**src/rtl/uart_dce_pkg.sv**
```systemverilog
// Shared types and constants for the multi-port UART DCE echo endpoint.
// Parity support is selected with the UART_DCE_PARITY_EN macro.
package uart_dce_pkg;

  typedef enum logic [2:0] {
    IDLE   = 3'd0,
    START  = 3'd1,
    DATA   = 3'd2,
    PARITY = 3'd3,
    STOP   = 3'd4
  } uart_state_e;

  localparam int DATA_BITS = 8;

  function automatic int frame_bits();
`ifdef UART_DCE_PARITY_EN
    return 11;
`else
    return 10;
`endif
  endfunction

endpackage

```
**src/rtl/uart_dce_port.sv**
```systemverilog
// One UART DCE echo channel: synchronisers, RX deserialiser, byte FIFO,
// RTS/CTS-gated TX serialiser and sticky status. Parity via UART_DCE_PARITY_EN.
//
// state  | meaning
// IDLE   | line idle; RX waits for a falling edge, TX waits for data and rts
// START  | RX: half-bit check of the start bit; TX: driving the start bit
// DATA   | eight data bits, LSB first, one per bit period
// PARITY | even parity bit (only with UART_DCE_PARITY_EN)
// STOP   | RX: stop-bit sample; TX: driving the stop bit
module uart_dce_port
  import uart_dce_pkg::*;
#(
  parameter int DIVISOR    = 87,
  parameter int FIFO_DEPTH = 16,
  parameter int CTS_MARGIN = 2
) (
  input  logic clk_i,
  input  logic rst_i,
  input  logic rts_i,
  input  logic txd_i,
  output logic cts_o,
  output logic rxd_o,
  output logic overflow_o,
  output logic frame_err_o
);

  localparam int AW = $clog2(FIFO_DEPTH);
  localparam int CW = $clog2(DIVISOR + 1);
  localparam logic [CW-1:0] BIT_LOAD  = CW'(DIVISOR - 1);
  localparam logic [CW-1:0] HALF_LOAD = CW'(DIVISOR / 2 - 1);
  localparam logic [AW:0]   DEPTH_C   = (AW + 1)'(FIFO_DEPTH);
  localparam logic [AW:0]   MARGIN_C  = (AW + 1)'(CTS_MARGIN);

  logic [1:0] txd_sync_q, rts_sync_q;
  logic       txd_prev_q;
  logic       rx_line, rts_ok;

  always_ff @(posedge clk_i) begin
    if (rst_i) begin
      txd_sync_q <= 2'b11;
      rts_sync_q <= 2'b00;
      txd_prev_q <= 1'b1;
    end else begin
      txd_sync_q <= {txd_sync_q[0], txd_i};
      rts_sync_q <= {rts_sync_q[0], rts_i};
      txd_prev_q <= txd_sync_q[1];
    end
  end

  assign rx_line = txd_sync_q[1];
  assign rts_ok  = rts_sync_q[1];

  // RX deserialiser
  uart_state_e       rx_state_q, rx_state_d;
  logic [CW-1:0]     rx_cnt_q, rx_cnt_d;
  logic [2:0]        rx_bit_q, rx_bit_d;
  logic [7:0]        rx_shift_q, rx_shift_d;
  logic              rx_tc, push, ferr_set;
`ifdef UART_DCE_PARITY_EN
  logic              rx_perr_q, rx_perr_d;
`endif

  assign rx_tc = (rx_cnt_q == '0);

  always_comb begin
    rx_state_d = rx_state_q;
    rx_cnt_d   = rx_cnt_q;
    rx_bit_d   = rx_bit_q;
    rx_shift_d = rx_shift_q;
    push       = 1'b0;
    ferr_set   = 1'b0;
`ifdef UART_DCE_PARITY_EN
    rx_perr_d  = rx_perr_q;
`endif
    unique case (rx_state_q)
      IDLE: begin
        if (txd_prev_q && !rx_line) begin
          rx_state_d = START;
          rx_cnt_d   = HALF_LOAD;
        end
      end
      START: begin
        if (!rx_tc) begin
          rx_cnt_d = rx_cnt_q - CW'(1);
        end else if (rx_line) begin
          rx_state_d = IDLE;
        end else begin
          rx_state_d = DATA;
          rx_cnt_d   = BIT_LOAD;
          rx_bit_d   = 3'd0;
`ifdef UART_DCE_PARITY_EN
          rx_perr_d  = 1'b0;
`endif
        end
      end
      DATA: begin
        if (!rx_tc) begin
          rx_cnt_d = rx_cnt_q - CW'(1);
        end else begin
          rx_shift_d = {rx_line, rx_shift_q[7:1]};
          rx_cnt_d   = BIT_LOAD;
          rx_bit_d   = rx_bit_q + 3'd1;
          if (rx_bit_q == 3'd7) begin
`ifdef UART_DCE_PARITY_EN
            rx_state_d = PARITY;
`else
            rx_state_d = STOP;
`endif
          end
        end
      end
`ifdef UART_DCE_PARITY_EN
      PARITY: begin
        if (!rx_tc) begin
          rx_cnt_d = rx_cnt_q - CW'(1);
        end else begin
          rx_perr_d  = (rx_line != ^rx_shift_q);
          rx_cnt_d   = BIT_LOAD;
          rx_state_d = STOP;
        end
      end
`endif
      STOP: begin
        if (!rx_tc) begin
          rx_cnt_d = rx_cnt_q - CW'(1);
        end else begin
          rx_state_d = IDLE;
`ifdef UART_DCE_PARITY_EN
          if (rx_line && !rx_perr_q) push = 1'b1;
`else
          if (rx_line) push = 1'b1;
`endif
          else ferr_set = 1'b1;
        end
      end
      default: rx_state_d = IDLE;
    endcase
  end

  always_ff @(posedge clk_i) begin
    if (rst_i) begin
      rx_state_q <= IDLE;
      rx_cnt_q   <= '0;
      rx_bit_q   <= '0;
      rx_shift_q <= '0;
`ifdef UART_DCE_PARITY_EN
      rx_perr_q  <= 1'b0;
`endif
    end else begin
      rx_state_q <= rx_state_d;
      rx_cnt_q   <= rx_cnt_d;
      rx_bit_q   <= rx_bit_d;
      rx_shift_q <= rx_shift_d;
`ifdef UART_DCE_PARITY_EN
      rx_perr_q  <= rx_perr_d;
`endif
    end
  end

  // Byte FIFO; a push into a full FIFO is still accepted if a pop frees a slot
  logic [7:0]    mem_q [FIFO_DEPTH];
  logic [AW-1:0] wr_ptr_q, rd_ptr_q;
  logic [AW:0]   count_q, count_d;
  logic          pop, push_ok, ovf_set, full, empty;
  logic          cts_q, ovf_q, ferr_q;

  assign full    = (count_q == DEPTH_C);
  assign empty   = (count_q == '0);
  assign push_ok = push && (!full || pop);
  assign ovf_set = push && full && !pop;

  always_comb begin
    count_d = count_q;
    unique case ({push_ok, pop})
      2'b10:   count_d = count_q + (AW + 1)'(1);
      2'b01:   count_d = count_q - (AW + 1)'(1);
      default: count_d = count_q;
    endcase
  end

  always_ff @(posedge clk_i) begin
    if (push_ok) mem_q[wr_ptr_q] <= rx_shift_q;
  end

  always_ff @(posedge clk_i) begin
    if (rst_i) begin
      wr_ptr_q <= '0;
      rd_ptr_q <= '0;
      count_q  <= '0;
      cts_q    <= 1'b0;
      ovf_q    <= 1'b0;
      ferr_q   <= 1'b0;
    end else begin
      if (push_ok) wr_ptr_q <= wr_ptr_q + AW'(1);
      if (pop)     rd_ptr_q <= rd_ptr_q + AW'(1);
      count_q <= count_d;
      cts_q   <= (DEPTH_C - count_d) > MARGIN_C;
      ovf_q   <= ovf_q | ovf_set;
      ferr_q  <= ferr_q | ferr_set;
    end
  end

  // TX serialiser
  uart_state_e   tx_state_q, tx_state_d;
  logic [CW-1:0] tx_cnt_q, tx_cnt_d;
  logic [2:0]    tx_bit_q, tx_bit_d;
  logic [7:0]    tx_shift_q, tx_shift_d;
  logic          rxd_q, rxd_d, tx_tc;
`ifdef UART_DCE_PARITY_EN
  logic          tx_par_q, tx_par_d;
`endif

  assign tx_tc = (tx_cnt_q == '0);

  always_comb begin
    tx_state_d = tx_state_q;
    tx_cnt_d   = tx_cnt_q;
    tx_bit_d   = tx_bit_q;
    tx_shift_d = tx_shift_q;
    rxd_d      = rxd_q;
    pop        = 1'b0;
`ifdef UART_DCE_PARITY_EN
    tx_par_d   = tx_par_q;
`endif
    unique case (tx_state_q)
      IDLE: begin
        rxd_d = 1'b1;
        if (!empty && rts_ok) begin
          pop        = 1'b1;
          tx_shift_d = mem_q[rd_ptr_q];
`ifdef UART_DCE_PARITY_EN
          tx_par_d   = ^mem_q[rd_ptr_q];
`endif
          rxd_d      = 1'b0;
          tx_cnt_d   = BIT_LOAD;
          tx_state_d = START;
        end
      end
      START: begin
        if (!tx_tc) begin
          tx_cnt_d = tx_cnt_q - CW'(1);
        end else begin
          rxd_d      = tx_shift_q[0];
          tx_bit_d   = 3'd0;
          tx_cnt_d   = BIT_LOAD;
          tx_state_d = DATA;
        end
      end
      DATA: begin
        if (!tx_tc) begin
          tx_cnt_d = tx_cnt_q - CW'(1);
        end else begin
          tx_cnt_d = BIT_LOAD;
          if (tx_bit_q == 3'd7) begin
`ifdef UART_DCE_PARITY_EN
            rxd_d      = tx_par_q;
            tx_state_d = PARITY;
`else
            rxd_d      = 1'b1;
            tx_state_d = STOP;
`endif
          end else begin
            rxd_d      = tx_shift_q[1];
            tx_shift_d = {1'b0, tx_shift_q[7:1]};
            tx_bit_d   = tx_bit_q + 3'd1;
          end
        end
      end
`ifdef UART_DCE_PARITY_EN
      PARITY: begin
        if (!tx_tc) begin
          tx_cnt_d = tx_cnt_q - CW'(1);
        end else begin
          rxd_d      = 1'b1;
          tx_cnt_d   = BIT_LOAD;
          tx_state_d = STOP;
        end
      end
`endif
      STOP: begin
        if (!tx_tc) tx_cnt_d = tx_cnt_q - CW'(1);
        else        tx_state_d = IDLE;
      end
      default: tx_state_d = IDLE;
    endcase
  end

  always_ff @(posedge clk_i) begin
    if (rst_i) begin
      tx_state_q <= IDLE;
      tx_cnt_q   <= '0;
      tx_bit_q   <= '0;
      tx_shift_q <= '0;
      rxd_q      <= 1'b1;
`ifdef UART_DCE_PARITY_EN
      tx_par_q   <= 1'b0;
`endif
    end else begin
      tx_state_q <= tx_state_d;
      tx_cnt_q   <= tx_cnt_d;
      tx_bit_q   <= tx_bit_d;
      tx_shift_q <= tx_shift_d;
      rxd_q      <= rxd_d;
`ifdef UART_DCE_PARITY_EN
      tx_par_q   <= tx_par_d;
`endif
    end
  end

  assign cts_o       = cts_q;
  assign rxd_o       = rxd_q;
  assign overflow_o  = ovf_q;
  assign frame_err_o = ferr_q;

endmodule

```
**src/rtl/uart_dce_echo_mp.sv**
```systemverilog
// Multi-port UART DCE echo endpoint: NUM_PORTS independent echo channels plus
// per-port divisor export. Even parity is enabled with UART_DCE_PARITY_EN.
module uart_dce_echo_mp
  import uart_dce_pkg::*;
#(
  parameter int NUM_PORTS  = 2,
  parameter int DIVISOR    = 87,
  parameter int FIFO_DEPTH = 16,
  parameter int CTS_MARGIN = 2
) (
  input  logic                    clock10M,
  input  logic                    reset,
  input  logic [NUM_PORTS-1:0]    rts,
  output logic [NUM_PORTS-1:0]    cts,
  input  logic [NUM_PORTS-1:0]    txd,
  output logic [NUM_PORTS-1:0]    rxd,
  output logic [32*NUM_PORTS-1:0] dbr,
  output logic [NUM_PORTS-1:0]    overflow,
  output logic [NUM_PORTS-1:0]    frame_err
);

  for (genvar p = 0; p < NUM_PORTS; p++) begin : g_port
    uart_dce_port #(
      .DIVISOR   (DIVISOR),
      .FIFO_DEPTH(FIFO_DEPTH),
      .CTS_MARGIN(CTS_MARGIN)
    ) u_port (
      .clk_i      (clock10M),
      .rst_i      (reset),
      .rts_i      (rts[p]),
      .txd_i      (txd[p]),
      .cts_o      (cts[p]),
      .rxd_o      (rxd[p]),
      .overflow_o (overflow[p]),
      .frame_err_o(frame_err[p])
    );

    // Constant even through reset so the transactor can lock before release
    assign dbr[32*p +: 32] = 32'(DIVISOR);
  end

endmodule

```
**config.mk**
```make
export PLATFORM = asap7
export DESIGN_NAME = uart_dce_echo_mp
export DESIGN_NICKNAME = d
export VERILOG_FILES = /design/src/rtl/uart_dce_pkg.sv /design/src/rtl/uart_dce_port.sv /design/src/rtl/uart_dce_echo_mp.sv
export SDC_FILE = /design/constraint.sdc
export NUM_CORES = 1
export LEC_CHECK = 0
export BUFFER_PORTS_ARGS = -buffer_cell BUFx2_ASAP7_75t_R
export CORE_MARGIN = 1
export CORE_UTILIZATION = 65
export CORNER = BC
export DETAILED_ROUTE_END_ITERATION = 12
export PLACE_DENSITY = 0.95
export SLEW_MARGIN = 10
export SYNTH_ARGS = -nofsm -noshare
export SYNTH_HDL_FRONTEND = slang
export SYNTH_SLANG_ARGS = --single-unit
```
**constraint.sdc**
```tcl
# times in ps, capacitances in fF
create_clock -name clock10M -period 688 [get_ports clock10M]
set_input_delay 34.4 -clock clock10M [delete_from_list [all_inputs] [get_ports clock10M]]
set_output_delay 34.4 -clock clock10M [all_outputs]
set_load 0.5 [all_outputs]
```
; Yosys cells after proc, flatten, opt, wreduce, memory -nomap -nowiden
; Memories as Yosys holds them, arrays and structs flattened. A register that Yosys moved wholly into a read port is not among the register bits.
; Index checks and enable logic that the tools add are counted.
[totals]
reg_bits = 128
ram_bits = 256
input_bits = 6
out_inout_bits = 72
word_cells = 280
n_memories = 2
[mem_list]
columns = name, depth, word_bits, read_ports, rd_ports_with_merged_regs, wr, line_no
row1 = g_port[0].u_port.mem_q, 16, 8, 1, 1, 1, uart_dce_port.sv:161  ; logic [7:0] mem_q [FIFO_DEPTH];
row2 = g_port[1].u_port.mem_q, 16, 8, 1, 1, 1, uart_dce_port.sv:161
[classes]
addsub = 18
magnitude_cmp = 2
n_eq_ne = 52
muxes = 104
bitwise = 4
n_reduce_logical = 62
[ops]
columns = operator, n
row1 = 2-to-1 mux 7 bit, 16
row2 = 2-to-1 mux 3 bit, 30
row3 = one-hot mux 7 bit (4 select lines), 2
row4 = 2-to-1 mux 8 bit, 6
row5 = one-hot mux 3 bit (4 select lines), 4
row6 = one-hot mux 7 bit (3 select lines), 2
row7 = "!= test 2 x 1 -> 1 bit, second input constant", 20
row8 = one-hot mux 8 bit (2 select lines), 2
row9 = AND reduction 4 bit, 8
row10 = logical NOT 7 bit, 4
row11 = 2-to-1 mux 1 bit, 28
row12 = "subtractor 7 x 1 -> 7 bit, second input constant", 4
row13 = "equality test 3 bit, second input constant", 8
row14 = one-hot mux 3 bit (2 select lines), 4
row15 = one-hot mux 5 bit (2 select lines), 2
row16 = AND reduction 5 bit, 4
row17 = "adder 4 x 1 -> 4 bit, second input constant", 4
row18 = 2-to-1 mux 4 bit, 4
row19 = "!= test 2 bit, second input constant", 8
row20 = "adder 3 x 1 -> 3 bit, second input constant", 4
row21 = "equality test 3 x 1 -> 1 bit, second input constant", 4
row22 = "equality test 3 x 2 -> 1 bit, second input constant", 4
row23 = logical NOT 3 bit, 4
row24 = AND reduction 3 bit, 4
row25 = 20 further kinds, 62

; Depth between registers and ports, before layout
; Gate-level depths: netlist of run 1.
[logic_depth]
depth_word = 11
ltp_mapped = 14
mapped_depth_nobuf = 12

; Hierarchy
; A second synthesis of run 1 with hierarchy kept.
[hier_totals]
cells_unflattened = 2271
area_unflattened_um2 = 287.576
[modules_own_cells]
columns = mod, n_inst, cells_per_inst, area_each_um2
row1 = uart_dce_port at g_port[0].u_port, 1, 1112, 142.417
row2 = uart_dce_port at g_port[1].u_port, 1, 1093, 140.405
row3 = uart_dce_echo_mp, 1, 66, 4.753

; Worst setup path before layout of run 1
; No wires, ideal clock.
[synth_path]
path_type = flip-flop to flip-flop
startpoint = register g_port[1].u_port.rx_cnt_q[3]
endpoint = register g_port[1].u_port.cts_q
arrival_ps = 310.3
t_required_ps = 677.9
path_slack_ps = 367.6
stages_incl_launch_ff = 14
n_path_buf = 1
path_cell_list = DFFHQNx1 > AND4x1 > NAND2x2 > BUFx6f > OAI21x1 > INVx1 > FAx1 > AND3x1 > AND2x2 > OA221x2 > AO31x2 > NOR3x1 > OR4x1 > OA211x2
[synth_between]
elab_chain_len = 8
[synth_lines]
columns = element, line_no
row1 = start: declaration, uart_dce_port.sv:55  ; logic [CW-1:0] rx_cnt_q, rx_cnt_d;
row2 = start signal: assignment, uart_dce_port.sv:151  ; rx_cnt_q <= rx_cnt_d;
row3 = logical NOT 7 bit *, uart_dce_port.sv:63  ; assign rx_tc = (rx_cnt_q == '0);
row4 = 2-to-1 mux 1 bit *, uart_dce_port.sv:124  ; if (!rx_tc) begin
row5 = 2-to-1 mux 1 bit *, uart_dce_port.sv:75  ; unique case (rx_state_q)
row6 = logical AND 1 bit *, uart_dce_port.sv:169  ; assign push_ok = push && (!full || pop);
row7 = equality test 2 x 1 -> 1 bit / equality test 2 bit (equally long branches), uart_dce_port.sv:174  ; unique case ({push_ok, pop})
row8 = one-hot mux 5 bit (2 select lines) *, uart_dce_port.sv:174
row9 = subtractor 5 bit *, uart_dce_port.sv:197  ; cts_q <= (DEPTH_C - count_d) > MARGIN_C;
row10 = greater-than comparator 5 x 2 -> 1 bit *, uart_dce_port.sv:197
row11 = end signal: assignment, uart_dce_port.sv:197
row12 = end: declaration, uart_dce_port.sv:165  ; logic cts_q, ovf_q, ferr_q;
; Mark *: on every way between the ends. The rest lies on a longest branch, timed or not.
; A chain may end at the register's enable or synchronous reset.

==> results of run 1 <==
==> flip-flops by register name, indices dropped and copies added (netlist names), 8 cells and up, named ones only <==
signal,count
g_port.u_port.rx_cnt_q,14
g_port.u_port.count_q,10
g_port.u_port.mem_q,256
g_port.u_port.wr_ptr_q,8
g_port.u_port.rx_shift_q,16
g_port.u_port.rd_ptr_q,8
g_port.u_port.tx_cnt_q,14
g_port.u_port.tx_shift_q,16
==> synth_stat cells (3+ instances only) <==
master      n
XOR2x2      4
NOR2x1     26
OAI21x1    38
AND2x2    190
DFFHQNx1  392
XNOR2x1     3
NAND2x1   277
INVx1     185
OA211x2   162
NOR3x1      4
OR4x1      12
BUFx2     190
XNOR2x2    15
OR5x1       3
OR2x2      26
AOI21x1   194
AOI211x1    9
AO21x1     82
AND2x4      3
AOI221x1    3
OA21x2    127
AND3x1    149
BUFx3      17
BUFx6f      8
OR3x1      69
AND4x1     21
==> repair_timing <==
item / CTS / global route
endpoints found under the hold margin: 4 / 1
hold buffers: 12 / 1
setup buffers: 0 / 0
==> layout make-up <==
class | instances | area share [%]
inverters | 185 | 2.789
repair buffers | 29 | 0.7423
flip-flops and latches | 392 | 39.33
multi-input cells | 1449 | 50.53
clock buffers | 79 | 4.043
well taps | 154 | 1.545
clock inverters | 2 | 0.05016
tie cells | 64 | 0.9630
==> worst paths after layout <==
check	start	end	slack, ps	cells after the start
worst max-delay path	flop	g_port[0].u_port.tx_shift_q[0]	308	7
worst min-delay path	rts[1]	g_port[1].u_port.rts_sync_q[0]	6	5
worst max register to register	flop	g_port[0].u_port.tx_shift_q[0]	308	7
worst min register to register	g_port[1].u_port.txd_sync_q[0]	g_port[1].u_port.txd_sync_q[1]	30	1
==> stage by stage <==
step | cell area (um2) | cells | utilization (%) | total power [mW] | hold WS [ps]
finish | 290.7 | 2354 | 66.73 | 2.184 | 6.315
global route | 290.7 | 2354 | 66.73 | 2.231 | 0.8937
CTS | 290.6 | 2353 | 66.72 | 2.180 | 0.3648
detailed placement | 277.8 | 2260 | 63.78 | 1.470 | 31.06
global placement | 277.8 | 2260 | 63.78 | 1.460 | 30.70
floorplan | 289.1 | 2308 | - | 1.449 | 30.38
==> critical path, cell delays in order, from the launching register on <==
cell	delay, ps
DFFHQNx1	116
INVx1	89
OA211x2	57
OR3x1	21
OA211x2	26
OA21x2	17
OR3x1	20
AND3x1	14
==> where the power goes <==
part	leakage, nW	switching [mW]	internal, mW
logic	140	0.227	0.219
registers	57.1	0.0578	0.947
clock network	9.99	0.310	0.424
total	207	0.594	1.59
==> routing by layer <==
metal / vias up / wire [um]
M7: - / 0
M6: 0 / 0
M5: 0 / 126
M4: 126 / 590
M3: 1286 / 2754
M2: 10341 / 1887
M1: 7268 / -
==> kinds of logic after synthesis <==
kind of cell               after synthesis
buffers and inverters                  403
AOI/OAI and AO/OA                      624
xor gates and xnor gates                22
DFF                                    392
adders and majority gates                4
other                                    2
and+or+nand+nor                        799
==> key figures, run 1 <==
Final layout
  – Sequential cell area: approximately 110 um2
  – Synth-to-Final Area Change: 1.502%
  – # nets final: 2174
  – Ant diodes: 0
  – Fillers: 1861
  – Multi-input logic area: 146.9 um2
  – Ratio of cells with drive above 1 in the final layout: between 30% and 40%
  – Commonest cells after routing, fill and taps aside: DFFHQNx1 (390), NAND2x1 (277), AOI21x1 (194)
  – Most common cell after layout, fill and taps aside: DFFHQNx1

STA
  – Worst-Margin Slew: 292.3 ps
  – Tmin final: about 380 ps
  – Setup repair after global routing missed its margin: false
  – Final period utilization: 55.21%
  – Post-Route Setup TNS: 0 ps
  – Final number of hold-violating endpoints: 0
  – Fmax: around 2.6 GHz
  – Setup violators final: 0
  – Final Max Slew Viols: 0
  – Max-slew headroom: 8.671%
  – PnR worst setup slack: 308.1 ps
  – Worst Skew: roughly 5.7 ps

Synth
  – XOR/XNOR Fraction of Synth Area: 1.247%
  – Post-synthesis sequential area ratio: 39.91%
  – Adder-Cell Fraction of Synth Area: less than 1%
  – Post-synthesis simple-gate area fraction: 25.43%
  – Syn avg cell area: 0.1275 um2
  – Main flop type after synthesis: DFFHQNx1
  – Compound-Gate Fraction of Synth Area: 24.39%
  – Ys Warns: 1
  – Largest family of logic cells by synthesized area: simple AND/OR/NAND/NOR gates
  – Largest area contributor in the netlist: DFFHQNx1
  – Post-Syn Area: roughly 290 um2
  – Synth top area share: between 30% and 40%
  – Largest cells by area after synthesis: DFFHQNx1 (40%), NAND2x1 (8.5%), AOI21x1 (7.9%), OA211x2 (6.6%), AND2x2 (5.8%)
  – Mapped Cells: 2246
  – Flop and latch count out of synthesis: 392
  – Yosys cell types: 51
  – Post-synth ARST share: 0%

Placement
  – Pre-CTS setup slack: 320.4 ps
  – GP Congestion: roughly 0.60
  – Dpl hpwl: 3538 um
  – I/O Buffers: 13

Power and ir drop
  – P_leak: 207.5 nW
  – Worst vdd ir: 2.812 mV
  – Power Dens Cells: approximately 7500 nW/um2

GRT
  – Pin count of the biggest net entering global routing: 87
  – First-pass GRT wire length: approximately 8500 um
  – M2 usage: a little over a quarter
  – M4 usage: 2.654%
  – Vias in the first global route: 17272
  – Gr usage total: between 10% and 20%
  – M3 global-route usage: ~25%
  – GRT Max-Usage Layer: M2
  – Total congestion overflow: 0

Routing
  – Number of DRC markers in iteration 0: 560
  – Remaining DRCs: 0
  – Vias per cell: 8.080
  – Routed WL per cell: 2.276 um
  – TritonRoute pass-1 iters: 4
  – Via Count: 19021
  – Drt total wl: 5358 um
  – Final antenna-violating net count: 0

Critical path
  – CP Launch Type: flop
  – Worst setup path category: reg -> reg
  – Data required, critical path: 762 ps
  – Crit path capture type: flop
  – CP max FO: 40
  – Arr. time, crit path: 454 ps

Floorplanning
  – Initial core utilization: 65.75%
  – Site row count: 77
  – Top Ports: between 70 and 80
  – Die ar.: ~530 um2
  – Die Y: 22.99 um
  – Die Width: 22.99 um
  – Core area: between 400 and 500 um2

Flow run
  – Maxcap violations: 0

CTS
  – Clock transition at path regs: approximately 12 ps
  – Root Driver: BUFx4
  – Longest Clk Path Bufs: 3
  – Worst-Skew Late Latency: 78 ps
  – Num CTS Buffers: 45
  – # resized after CTS: 0
  – CTS tree: built
  – H-Tree Depth: 2
  – TritonCTS Sinks: 392

Worst hold path
  – Hold crit path type: in -> reg

Status
  – Status: finished clean
No activity file was read; power rests on OpenSTA's default activity.
==> run 2: changes to the inputs <==
--- a/config.mk
+++ b/config.mk
@@ -7,10 +7,10 @@
 export LEC_CHECK = 0
 export BUFFER_PORTS_ARGS = -buffer_cell BUFx2_ASAP7_75t_R
 export CORE_MARGIN = 1
-export CORE_UTILIZATION = 65
+export CORE_UTILIZATION = 62
 export CORNER = BC
 export DETAILED_ROUTE_END_ITERATION = 12
-export PLACE_DENSITY = 0.95
+export PLACE_DENSITY = 0.93
 export SLEW_MARGIN = 10
 export SYNTH_ARGS = -nofsm -noshare
 export SYNTH_HDL_FRONTEND = slang
==> constraint.sdc (replaced) <==
# times in ps, capacitances in fF
create_clock -name clock10M -period 390 [get_ports clock10M]
set_input_delay 19.5 -clock clock10M [delete_from_list [all_inputs] [get_ports clock10M]]
set_output_delay 19.5 -clock clock10M [all_outputs]
set_load 0.5 [all_outputs]
==> run 2 against run 1 <==
Compared with the run above:
- cell count down 1.4%
- die area up 4.4%
- largest cell class unchanged
- wire length down 4.6%
- global-route usage down 1.1 points
- non-clock buffer count up 10
- sequential power up 74%
- via count down 2.3%
- critical path depth up 5
- maximum frequency up 13%
- total power up 65%
==> key figures, run 2 (synthesized netlist as in run 1, its figures left out) <==
Status
  – Status: finished clean

CTS
  – CTS Hold Buffers Added: 16
  – # resized after CTS: 0
  – Post-CTS repair timing setup buffer count: 0
  – Num CTS Buffers: 20
  – TritonCTS Sinks: 392
  – Clock transition at path regs: 14 ps
  – CTS tree: built
  – Root Driver: BUFx8
  – Longest Clk Path Bufs: 3
  – Worst-Skew Late Latency: about 72 ps
  – H-Tree Depth: 1

Floorplanning
  – Core area: 457.3 um2
  – Die Y: approximately 23 um
  – Site row count: just under 80
  – Die Width: 23.49 um
  – Initial core utilization: 62.63%
  – Top Ports: 78
  – Die ar.: approximately 550 um2

Power and ir drop
  – P_leak: 206.4 nW
  – Power Dens Cells: 12530 nW/um2
  – Worst vdd ir: 7.722 mV

STA
  – Setup violators final: 0
  – Final period utilization: 86.48%
  – Final number of hold-violating endpoints: 0
  – Tmin final: 337.3 ps
  – Setup repair after global routing missed its margin: false
  – Final Max Slew Viols: 0
  – Max-slew headroom: 26.00%
  – Worst Skew: 8.854 ps
  – Worst-Margin Slew: 236.8 ps
  – Post-Route Setup TNS: 0 ps
  – Fmax: ~3 GHz

Routing
  – TritonRoute pass-1 iters: 4
  – Via Count: 18582
  – Vias per cell: 8.003
  – Number of DRC markers in iteration 0: 501
  – Routed WL per cell: ~2.2 um
  – Final antenna-violating net count: 0
  – Drt total wl: 5112 um
  – Remaining DRCs: 0

Critical path
  – Critical path buffer and inverter count: 2
  – CP max FO: 7
  – Cell mode on critical path: INVx1
  – CP cell instances: INVx1 -> OR4x2 -> OAI21x1 -> INVx1 -> FAx1 -> AND3x1 -> AND2x2 -> OA221x2 -> AO31x2 -> NOR3x1 -> OR4x1 -> OA211x2
  – Crit path capture type: flop
  – CP Launch Type: flop
  – Worst setup path category: reg -> reg
  – Crit-path slowest cell: DFFHQNx1
  – Worst path max stage delay: 53 ps
  – Reg2Reg Setup Slack: approximately 53 ps
  – Arr. time, crit path: 404 ps
  – Data required, critical path: 457 ps
  – CP delay by family, top: simple AND/OR/NAND/NOR gates

Placement
  – DP Cell Count: 2271
  – Dpl hpwl: 3427 um
  – GP Congestion: 0.5757
  – I/O Buffers: 13

GRT
  – Total congestion overflow: 0
  – Gr usage total: about 11%
  – Pin count of the biggest net entering global routing: 110
  – First-pass GRT wire length: ~8000 um
  – Vias in the first global route: 17075

Final layout
  – Largest regs: g_port.u_port.mem_q (256), g_port.u_port.rx_shift_q (16), g_port.u_port.tx_shift_q (16)
  – Most common cell after layout, fill and taps aside: DFFHQNx1
  – Ant diodes: 0
  – Max reg flops: 256
  – Synth-to-Final Area Change: 0.4480%
  – Reg with most FFs: g_port.u_port.mem_q
  – Commonest cells after routing, fill and taps aside: DFFHQNx1 (390), NAND2x1 (277), AOI21x1 (194)
  – Ratio of cells with drive above 1 in the final layout: 28.97%
  – # nets final: 2159
  – Final Non-Filler Cells: 2322

Worst hold path
  – Hold crit path type: in -> reg

Flow run
  – Maxcap violations: 0
==> run 2: final timing paths <==
kind,from,cells after the start,end
max,g_port[1].u_port.rx_state_q[0],12,g_port[1].u_port.cts_o
min,reset,3,g_port[1].u_port.rx_bit_q[1]
max reg2reg,g_port[1].u_port.rx_state_q[0],12,g_port[1].u_port.cts_o
min reg2reg,g_port[0].u_port.txd_sync_q[0],1,g_port[0].u_port.txd_sync_q[1]
==> run 2: per-stage QoR <==
stage	total power [mW]	utilization [%]	hold WS [ps]	instance area, um2	setup slack (ps)
detailed placement	2.589	60.94	31.39	278.7	50.93
global placement	2.572	60.94	31.03	278.7	61.28
CTS	3.595	62.91	2.236	287.7	55.06
global route	3.671	62.91	4.184	287.7	41.67
finish	3.604	62.91	4.605	287.7	52.75
floorplan	2.555	-	21.65	289.1	69.57
==> run 2: power breakdown <==
group / leakage (nW) / switching (mW) / total, mW / internal [mW]
combinational: 142 / 0.409 / 0.796 / 0.387
clock: 7.47 / 0.521 / 1.05 / 0.532
sequential: 57.1 / 0.0896 / 1.76 / 1.67
total: 206 / 1.02 / 3.60 / 2.58
==> run 2: tightest hold or removal path: cells and delay by family <==
kind	cells	cell delay, ps
buffers and inverters	2	52
AO/OA/AOI/OAI	1	12
==> run 2: layout make-up <==
cell class,instances,area (um2)
Multi-Input combinational cell,1449,146.9
Tie cell,64,2.799
Clock inverter,2,0.2187
Tap cell,158,4.607
Timing Repair Buffer,39,3.106
Inverter,185,8.106
Sequential cell,392,114.3
Fill cell,1978,169.6
Clock buffer,33,7.596
==> run 2: metal layers <==
layer | track usage, % | wire [um] | share of wire [%] | vias up
M1 | - | - | - | 7218
M2 | 24.98 | 1853 | 36 | 10201
M3 | 23.58 | 2692 | 53 | 1064
M4 | 1.757 | 447 | 8.7 | 95
M5 | 1.807 | 119 | 2.3 | 4
M6 | 0 | 0 | 0 | 0
M7 | 0 | 0 | 0 | -
==> run 3: changes to the inputs <==
--- a/config.mk
+++ b/config.mk
@@ -5,7 +5,7 @@
 export SDC_FILE = /design/constraint.sdc
 export NUM_CORES = 1
 export LEC_CHECK = 0
-export BUFFER_PORTS_ARGS = -buffer_cell BUFx2_ASAP7_75t_R
+export BUFFER_PORTS_ARGS = -buffer_cell BUFx4_ASAP7_75t_R
 export CORE_MARGIN = 1
 export CORE_UTILIZATION = 62
 export CORNER = BC
==> run 3 against run 2 <==
Compared with the run above:
- clock-buffer cell count is 2 lower
- sequential share of layout area is 0.16 points lower
- critical path type unchanged
- cell area is 0.40% higher
- sequential cell count stayed put
==> key figures, run 3 (synthesized netlist as in run 1, its figures left out) <==
Status
  – Status: finished clean

Routing
  – Via Count: 18516
  – Routed length on M2: 1810 um
  – DR top layer: M5
  – Drt total wl: a little over 5000 um
  – Final antenna-violating net count: 0
  – M4 WL: 504 um
  – TritonRoute pass-1 iters: 6
  – Remaining DRCs: 0
  – Vias per cell: 7.964
  – Wire length on M3: 2715 um
  – Number of DRC markers in iteration 0: ~550
  – Routed WL per cell: 2.212 um

Final layout
  – Ant diodes: 0
  – Ratio of cells with drive above 1 in the final layout: 29.07%
  – Post-route cell area: 288.8 um2
  – Reg with most FFs: g_port.u_port.mem_q
  – Largest regs: g_port.u_port.mem_q (256), g_port.u_port.rx_shift_q (16), g_port.u_port.tx_shift_q (16)
  – Most common cell after layout, fill and taps aside: DFFHQNx1
  – Commonest cells after routing, fill and taps aside: DFFHQNx1 (390), NAND2x1 (277), AOI21x1 (194)
  – Synth-to-Final Area Change: 0.8503%
  – # nets final: 2162
  – Final core occ: approximately 63%
  – Max reg flops: between 200 and 300

Worst hold path
  – Hold crit path type: in -> reg
  – Startpoint of the worst hold path: txd[0]

GRT
  – Pin count of the biggest net entering global routing: 63
  – Total congestion overflow: 0
  – First-pass GRT wire length: 8278 um
  – Gr usage total: 10.92%
  – Vias in the first global route: approximately 17000

Critical path
  – Data required, critical path: 460 ps
  – Reg2reg start: g_port[1].u_port.rx_state_q[1]
  – Crit path from: g_port[1].u_port.rx_state_q[1]
  – CP max FO: 7
  – Crit path capture type: flop
  – Worst setup path category: reg -> reg
  – Arr. time, crit path: about 400 ps
  – CP Launch Type: flop

STA
  – Max-slew headroom: approximately 42%
  – Fmax: 2.996 GHz
  – Final period utilization: between 80% and 90%
  – Post-Route Setup TNS: 0 ps
  – Worst Skew: 7.673 ps
  – Worst-Margin Slew: 184.4 ps
  – Final Max Slew Viols: 0
  – Setup violators final: 0
  – Final number of hold-violating endpoints: 0
  – Tmin final: 333.7 ps
  – Setup repair after global routing missed its margin: false

Power and ir drop
  – Power Dens Cells: between 10000 and 15000 nW/um2
  – Worst vdd ir: 6.982 mV
  – P_leak: 207.9 nW

CTS
  – Worst-Skew Late Latency: ~72 ps
  – Clock transition at path regs: roughly 16 ps
  – TritonCTS Sinks: around 400
  – Post-CTS repair timing setup buffer count: 0
  – Num CTS Buffers: 20
  – Root Driver: BUFx8
  – Longest Clk Path Bufs: 3
  – CTS tree: built
  – H-Tree Depth: 1

Placement
  – Dpl hpwl: 3486 um
  – GP Congestion: 0.5732
  – I/O Buffers: 13
  – Cell Area, Placed: about 280 um2

Floorplanning
  – Die Width: 23.49 um
  – Core area: 457.3 um2
  – Top Ports: 78
  – Die Y: between 20 and 25 um
  – Initial core utilization: 62.63%
  – Site row count: 79
  – Die ar.: 551.8 um2

Flow run
  – Maxcap violations: 0
[run 3: timing repair]
action                    4_1_cts  5_1_grt
hold endpoints to repair       40        0
gates resized for setup         0        0
hold buffers                   17        0
[run 3: critical path, stage by stage, from the launching register on]
cell,delay [ps]
DFFHQNx1,53
INVx1,16
OR4x2,44
OAI21x1,26
INVx1,16
FAx1,29
AND3x1,26
AND2x2,18
OA221x2,16
AO31x2,19
NOR3x1,13
OR4x1,28
OA211x2,27
[run 3: path summary, 6_finish.rpt]
kind / cells after the start / end / slack, ps
worst min-delay path: 5 / g_port[0].u_port.txd_sync_q[0] / 3
worst min register to register: 1 / g_port[0].u_port.txd_sync_q[1] / 31
worst max register to register: 12 / g_port[1].u_port.cts_o / 56
worst max-delay path: 12 / g_port[1].u_port.cts_o / 56
[run 3: final cells by class]
class	instances	area (um2)
clock buffer	31	7.844
clock inverter	4	0.4374
fill	2013	168.5
inverter	185	8.106
multi-input combinational	1449	146.9
sequential	392	114.3
tap	158	4.607
tie	64	2.799
timing repair buffer	42	3.791
[run 3: power by group]
group,switching [mW],internal (mW)
Sequential,0.0905,1.67
Clock,0.529,0.566
Combinational,0.409,0.388
Total,1.03,2.62
[run 3: per-layer routing]
| metal | vias to the layer above | GRT usage (%) |
|---|---|---|
| M7 | - | 0 |
| M6 | 0 | 0 |
| M5 | 0 | 1.713 |
| M4 | 92 | 1.652 |
| M3 | 1097 | 23.90 |
| M2 | 10104 | 25.41 |
| M1 | 7223 | - |
[run 3: per-stage QoR]
stage	hold WS, ps	setup WS [ps]	total power, mW	std cells
floorplan	21.65	69.57	2.555	2308
global placement	31.01	60.73	2.575	2273
detailed placement	31.05	54.45	2.593	2273
CTS	1.062	58.63	3.642	2325
global route	2.024	46.58	3.721	2325
finish	3.143	56.26	3.648	2325
